===== src/rtl/bcd_scan_ctrl_if.sv =====
// rtl/bcd_scan_ctrl_if.sv - display scanner bus bundle
//
// Groups the scan-enable / BCD input word and the display-side outputs of
// bcd_scan_ctrl. The master side drives enable, digits_in and dp_in; the
// slave side (the scanner) drives digit, dp, anode, blank, frame_start and
// index.
//   enable      : scan enable
//   digits_in   : packed BCD digits, [3:0] is the ones digit
//   dp_in       : decimal point per digit
//   digit, dp   : nibble and decimal point of the lit digit
//   anode       : one-hot active-low digit enables
//   blank       : no digit lit this cycle
//   frame_start : one-cycle pulse after each snapshot load
//   index       : current slot number
interface bcd_scan_ctrl_if #(
    parameter int NUM_DIGITS = 4
);
    localparam int IW = (NUM_DIGITS > 1) ? $clog2(NUM_DIGITS) : 1;

    logic                    enable;
    logic [4*NUM_DIGITS-1:0] digits_in;
    logic [NUM_DIGITS-1:0]   dp_in;
    logic [3:0]              digit;
    logic                    dp;
    logic [NUM_DIGITS-1:0]   anode;
    logic                    blank;
    logic                    frame_start;
    logic [IW-1:0]           index;

    modport master (
        output enable, digits_in, dp_in,
        input  digit, dp, anode, blank, frame_start, index
    );

    modport slave (
        input  enable, digits_in, dp_in,
        output digit, dp, anode, blank, frame_start, index
    );
endinterface


===== src/rtl/bcd_scan_ctrl.sv =====
// rtl/bcd_scan_ctrl.sv - multiplexed 7-segment digit scanner with frame snapshot
//
// Owns a refresh prescaler and a slot counter, lights one digit per slot
// (active-low one-hot anodes) and snapshots the BCD word once per frame so
// the display never tears. Outputs decode from registered state only.
// Optional feature macro: BCD_SCAN_LZB_EN (leading-zero blanking).
// Ports:
//   clk   : system clock, rising edge
//   reset : synchronous active-high reset
//   bus   : bcd_scan_ctrl_if slave modport (inputs enable, digits_in, dp_in;
//           outputs digit, dp, anode, blank, frame_start, index)
module bcd_scan_ctrl #(
    parameter int NUM_DIGITS  = 4,
    parameter int REFRESH_DIV = 100000
) (
    input  logic           clk,
    input  logic           reset,
    bcd_scan_ctrl_if.slave bus
);
    localparam int PW = $clog2(REFRESH_DIV);
    localparam int IW = (NUM_DIGITS > 1) ? $clog2(NUM_DIGITS) : 1;
    localparam logic [PW-1:0] PRESC_LAST = PW'(REFRESH_DIV - 1);
    localparam logic [IW-1:0] INDEX_LAST = IW'(NUM_DIGITS - 1);

    logic [PW-1:0]           presc;
    logic [IW-1:0]           index_q;
    logic [4*NUM_DIGITS-1:0] snap_d;
    logic [NUM_DIGITS-1:0]   snap_dp;
    logic                    en_q;
    logic                    load_pending;
    logic                    frame_start_q;

    logic tc;
    logic load;

    always_comb begin
        tc   = bus.enable && (presc == PRESC_LAST);
        // Load at the frame wrap, or on the first enabled cycle after reset
        // or a disable, so a resumed display never shows a stale word.
        load = bus.enable && (load_pending || (tc && (index_q == INDEX_LAST)));
    end

    always_ff @(posedge clk) begin
        if (reset) begin
            presc         <= '0;
            index_q       <= '0;
            snap_d        <= '0;
            snap_dp       <= '0;
            en_q          <= 1'b0;
            load_pending  <= 1'b1;
            frame_start_q <= 1'b0;
        end else begin
            en_q          <= bus.enable;
            frame_start_q <= load;

            if (tc) begin
                presc   <= '0;
                index_q <= (index_q == INDEX_LAST) ? '0 : index_q + IW'(1);
            end else if (bus.enable) begin
                presc <= presc + PW'(1);
            end

            if (load) begin
                snap_d  <= bus.digits_in;
                snap_dp <= bus.dp_in;
            end

            if (!bus.enable) begin
                load_pending <= 1'b1;
            end else if (load) begin
                load_pending <= 1'b0;
            end
        end
    end

    // blk[i] marks slot i as a leading zero to be kept dark.
    logic [NUM_DIGITS-1:0] blk;

`ifdef BCD_SCAN_LZB_EN
    logic zero_run;

    // Walk down from the most significant digit; a slot stays blank only
    // while every nibble and decimal point at or above it is zero.
    always_comb begin
        zero_run = 1'b1;
        blk      = '0;
        for (int i = NUM_DIGITS - 1; i > 0; i--) begin
            zero_run = zero_run && (snap_d[4*i +: 4] == 4'd0) && !snap_dp[i];
            blk[i]   = zero_run;
        end
    end
`else
    assign blk = '0;
`endif

    logic [NUM_DIGITS-1:0] anode_c;
    logic [3:0]            digit_c;
    logic                  dp_c;
    logic                  blank_c;

    always_comb begin
        anode_c = '1;
        digit_c = 4'd0;
        dp_c    = 1'b0;
        blank_c = 1'b1;
        for (int i = 0; i < NUM_DIGITS; i++) begin
            if (en_q && (index_q == IW'(i)) && !blk[i]) begin
                anode_c[i] = 1'b0;
                digit_c    = snap_d[4*i +: 4];
                dp_c       = snap_dp[i];
                blank_c    = 1'b0;
            end
        end
    end

    assign bus.anode       = anode_c;
    assign bus.digit       = digit_c;
    assign bus.dp          = dp_c;
    assign bus.blank       = blank_c;
    assign bus.frame_start = frame_start_q;
    assign bus.index       = index_q;
endmodule


===== src/flat_wrapper.sv =====
// flat-port wrapper written by rule: the top's interface ports become plain ports
module bcd_scan_ctrl_flat 
#(
    parameter int NUM_DIGITS  = 4,
    parameter int REFRESH_DIV = 100000
)
  (clk, reset, bus_enable, bus_digits_in, bus_dp_in, bus_digit, bus_dp, bus_anode, bus_blank, bus_frame_start, bus_index);
  bcd_scan_ctrl_if #(.NUM_DIGITS(NUM_DIGITS)) bus_i ();
  input  logic clk;
  input  logic reset;
  input wire logic [$bits(bus_i.enable)-1:0] bus_enable;
  input wire logic [$bits(bus_i.digits_in)-1:0] bus_digits_in;
  input wire logic [$bits(bus_i.dp_in)-1:0] bus_dp_in;
  output wire logic [$bits(bus_i.digit)-1:0] bus_digit;
  output wire logic [$bits(bus_i.dp)-1:0] bus_dp;
  output wire logic [$bits(bus_i.anode)-1:0] bus_anode;
  output wire logic [$bits(bus_i.blank)-1:0] bus_blank;
  output wire logic [$bits(bus_i.frame_start)-1:0] bus_frame_start;
  output wire logic [$bits(bus_i.index)-1:0] bus_index;
  assign bus_i.enable = bus_enable;
  assign bus_i.digits_in = bus_digits_in;
  assign bus_i.dp_in = bus_dp_in;
  assign bus_digit = bus_i.digit;
  assign bus_dp = bus_i.dp;
  assign bus_anode = bus_i.anode;
  assign bus_blank = bus_i.blank;
  assign bus_frame_start = bus_i.frame_start;
  assign bus_index = bus_i.index;
  bcd_scan_ctrl #(.NUM_DIGITS(NUM_DIGITS), .REFRESH_DIV(REFRESH_DIV)) u_core (.clk(clk), .reset(reset), .bus(bus_i));
endmodule

===== config.mk =====
export PLATFORM = asap7
export DESIGN_NAME = bcd_scan_ctrl_flat
export DESIGN_NICKNAME = d
export VERILOG_FILES = /design/src/rtl/bcd_scan_ctrl_if.sv /design/src/rtl/bcd_scan_ctrl.sv /design/src/flat_wrapper.sv
export SDC_FILE = /design/constraint.sdc
export NUM_CORES = 1
export LEC_CHECK = 0
export BUFFER_PORTS_ARGS = -buffer_cell BUFx2_ASAP7_75t_R
export CAP_MARGIN = 20
export CORE_UTILIZATION = 63
export CORNER = TC
export CTS_BUF_LIST = BUFx2_ASAP7_75t_R BUFx4_ASAP7_75t_R BUFx8_ASAP7_75t_R
export CTS_CLUSTER_SIZE = 28
export DETAILED_ROUTE_END_ITERATION = 8
export PLACE_DENSITY = 0.88
export REMOVE_ABC_BUFFERS = 1
export SLEW_MARGIN = 20
export SYNTH_ARGS = -nofsm -noshare
export SYNTH_HDL_FRONTEND = slang
export SYNTH_SLANG_ARGS = --single-unit

===== constraint.sdc =====
# times in ps, capacitances in fF
create_clock -name clk -period 600 [get_ports clk]
set_input_delay 120 -clock clk [delete_from_list [all_inputs] [get_ports clk]]
set_output_delay 120 -clock clk [all_outputs]
set_load 10 [all_outputs]

==> results.toml <==
[cells_and_area]
layout_common_cells = "DFFHQNx1, BUFx2, INVx1"
drive_gt1_share_pct = 37.2
fillers = 216
area_growth_pct = 12.7
nets = 270
diodes = 0
layout_commonest_cell = "DFFHQNx1"

[die]
core_area_um2 = 43.7
start_util_pct = 66.6
ios = 36
die_w_um = 8.80
die_y_um = 8.80
fp-row-count = 24
die_area_um2 = 77.5

[critical_path]
cp_data_required_time_ps = 480
arrival_ps = 309
start_kind = "flop"
critPathMaxFanout = 6
crit_path_end_kind = "output pin"
crit_type = "reg -> out"

[sta]
finalHoldViolCount = 0
fmax_ghz = 2.33
setup_tns_ps = 0
finalCriticalPeriod_ps = 429
fin_crit_sh_pct = 71.5
relSlewSlack_pct = 49.7
clock_skew_ps = 6.00
tightest_slew_ps = 161
slew_viol_final = 0
rsz0062_at_grt = "no"
setup_viol = 0

[placement]
numPortBuffers = 35
gp_congestion = 0.511
dp_hpwl_um = 357

[drt]
drc = 0
ant_nets = 0
wl_m3_um = 241
wl_m4_um = 42
finalWirelength_um = 492
wl_per_cell_um = 1.67
via_per_inst = 6.76
drtPass1Iterations = 4
drt_iter0_markers = 35
vias = 1993
wl_m2_um = 188

[pwr]
powerDensity_nw_per_um2 = 4520
p_total_mw = 0.149
p_leak_nw = 27.7
peakVddDrop_v = 0.00109

[clock_tree]
cts_resized = 0
cts.reportedPaths.clkPinSlew_ps = 39
cts_root_buf = "BUFx2"
cts_setup_buffers = 0
ctsHoldBuffers = 0
insertion_delay_ps = 55
clock_path_buffers = 2
cts_tree = "built"
clock_sinks = 42
numCtsBuffers = 5
htreeDepth = 2

[global_routing]
grtUsageTotal_pct = 8.28
grt_max_degree = 22
grt_pass1_wl_um = 826
globalRouteOverflowTotal = 0
grt_pass1_vias = 1875

[logic_synthesis]
async_flop_share_pct = 0
synth_cells = 217
synth_top_area_cell = "DFFHQNx1"
netlist_area_um2 = 29.1
synth_top_cell_area_share_pct = 42.0
synth_seq_cells = 42
ys_warn_count = 1
netlist_top_cells_area = "DFFHQNx1, AOI211x1, OR3x1, INVx1, OA21x2"
synth_flop_cell = "DFFHQNx1"
ys_types = 24
seq_area_frac_synth_pct = 42.0
syn_avg_cell_area_um2 = 0.134

[min_path]
hold_path_class = "reg -> reg"

[status]
status = "completed"

[flow_run]
maxCapViolations = 0
==> layout make-up <==
| type | instances | area, um^2 | area share, % |
|---|---|---|---|
| clock buffers | 6 | 0.539 | 1.64 |
| clock inverters | 1 | 0.0729 | 0.222 |
| inverters | 35 | 1.53 | 4.66 |
| multi-input cells | 127 | 14.4 | 43.9 |
| flip-flops and latches | 42 | 12.2 | 37.3 |
| well taps | 48 | 1.40 | 4.26 |
| repair buffers | 36 | 2.64 | 8.04 |
==> registers in the layout, summed over array words and instances (netlist names) <==
register and count:
u_core.bus.frame_start 1, u_core.bus.index 2, u_core.en_q 1, u_core.load_pending 1
u_core.presc 17, u_core.snap_d 16, u_core.snap_dp 4
==> power by group <==
part           switching, mW  total (mW)  internal, mW
logic                0.00990      0.0185       0.00854
registers            0.00248      0.0888        0.0863
clock network         0.0265      0.0413        0.0148
total                 0.0389       0.149         0.110
==> layer usage <==
layer	up-vias	track usage, %	share of wire [%]
M2	1047	18.4	38
M7	-	0	0
M1	809	-	-
M6	0	0	0
M4	25	2.63	8.5
M5	0	2.81	3.9
M3	112	16.4	49
==> path summary, 6_finish.rpt <==
check	start	to	slack, ps	cells past startpoint
setup reg to reg	u_core.presc[4]	u_core.snap_d[0]	226	6
hold / removal	u_core.snap_d[9]	u_core.snap_d[9]	60	1
hold reg to reg	u_core.snap_d[9]	u_core.snap_d[9]	60	1
setup / recovery	u_core.bus.index[0]	bus_dp	171	5
==> cells in the mapped netlist, drive strengths merged (4+ instances only) <==
cell type,instances
AND2,14
XOR2,7
NAND2,5
INV,35
OAI22,5
XNOR2,4
OA21,13
OA211,10
AO221,5
OR5,5
OR4,4
AND3,10
AOI211,10
NOR2,6
DFFHQN,42
OR3,18
BUF,13
==> critical path: stages (launching register included) <==
cell and delay, ps:
DFFHQNx1 74, INVx1 29, OR3x1 58, OAI22x1 26
AO221x1 26, BUFx2 37
==> kinds of logic (layout without fill, tap and decap cells) <==
group	count (synthesis)	after routing	synth area share (%)
and+or+nand+nor	70	70	22.6
buffers and inverters	48	78	8.55
AOI/OAI and AO/OA	46	46	20.8
DFF	42	42	42.0
xor gates and xnor gates	11	11	6.05
==> per-stage QoR <==
step	instance area, um^2	hold slack, ps	utilization, %	setup WS, ps	instances
after global routing	32.8	64.0	75.1	161	295
after CTS	32.8	60.7	75.1	174	295
final	32.8	60.2	75.1	171	295
after global placement	32.2	60.6	73.7	180	288
after detailed placement	32.2	61.5	73.7	177	288
after floorplan	28.2	58.5	-	168	204
Note: power is estimated with default switching activity, not from simulation.
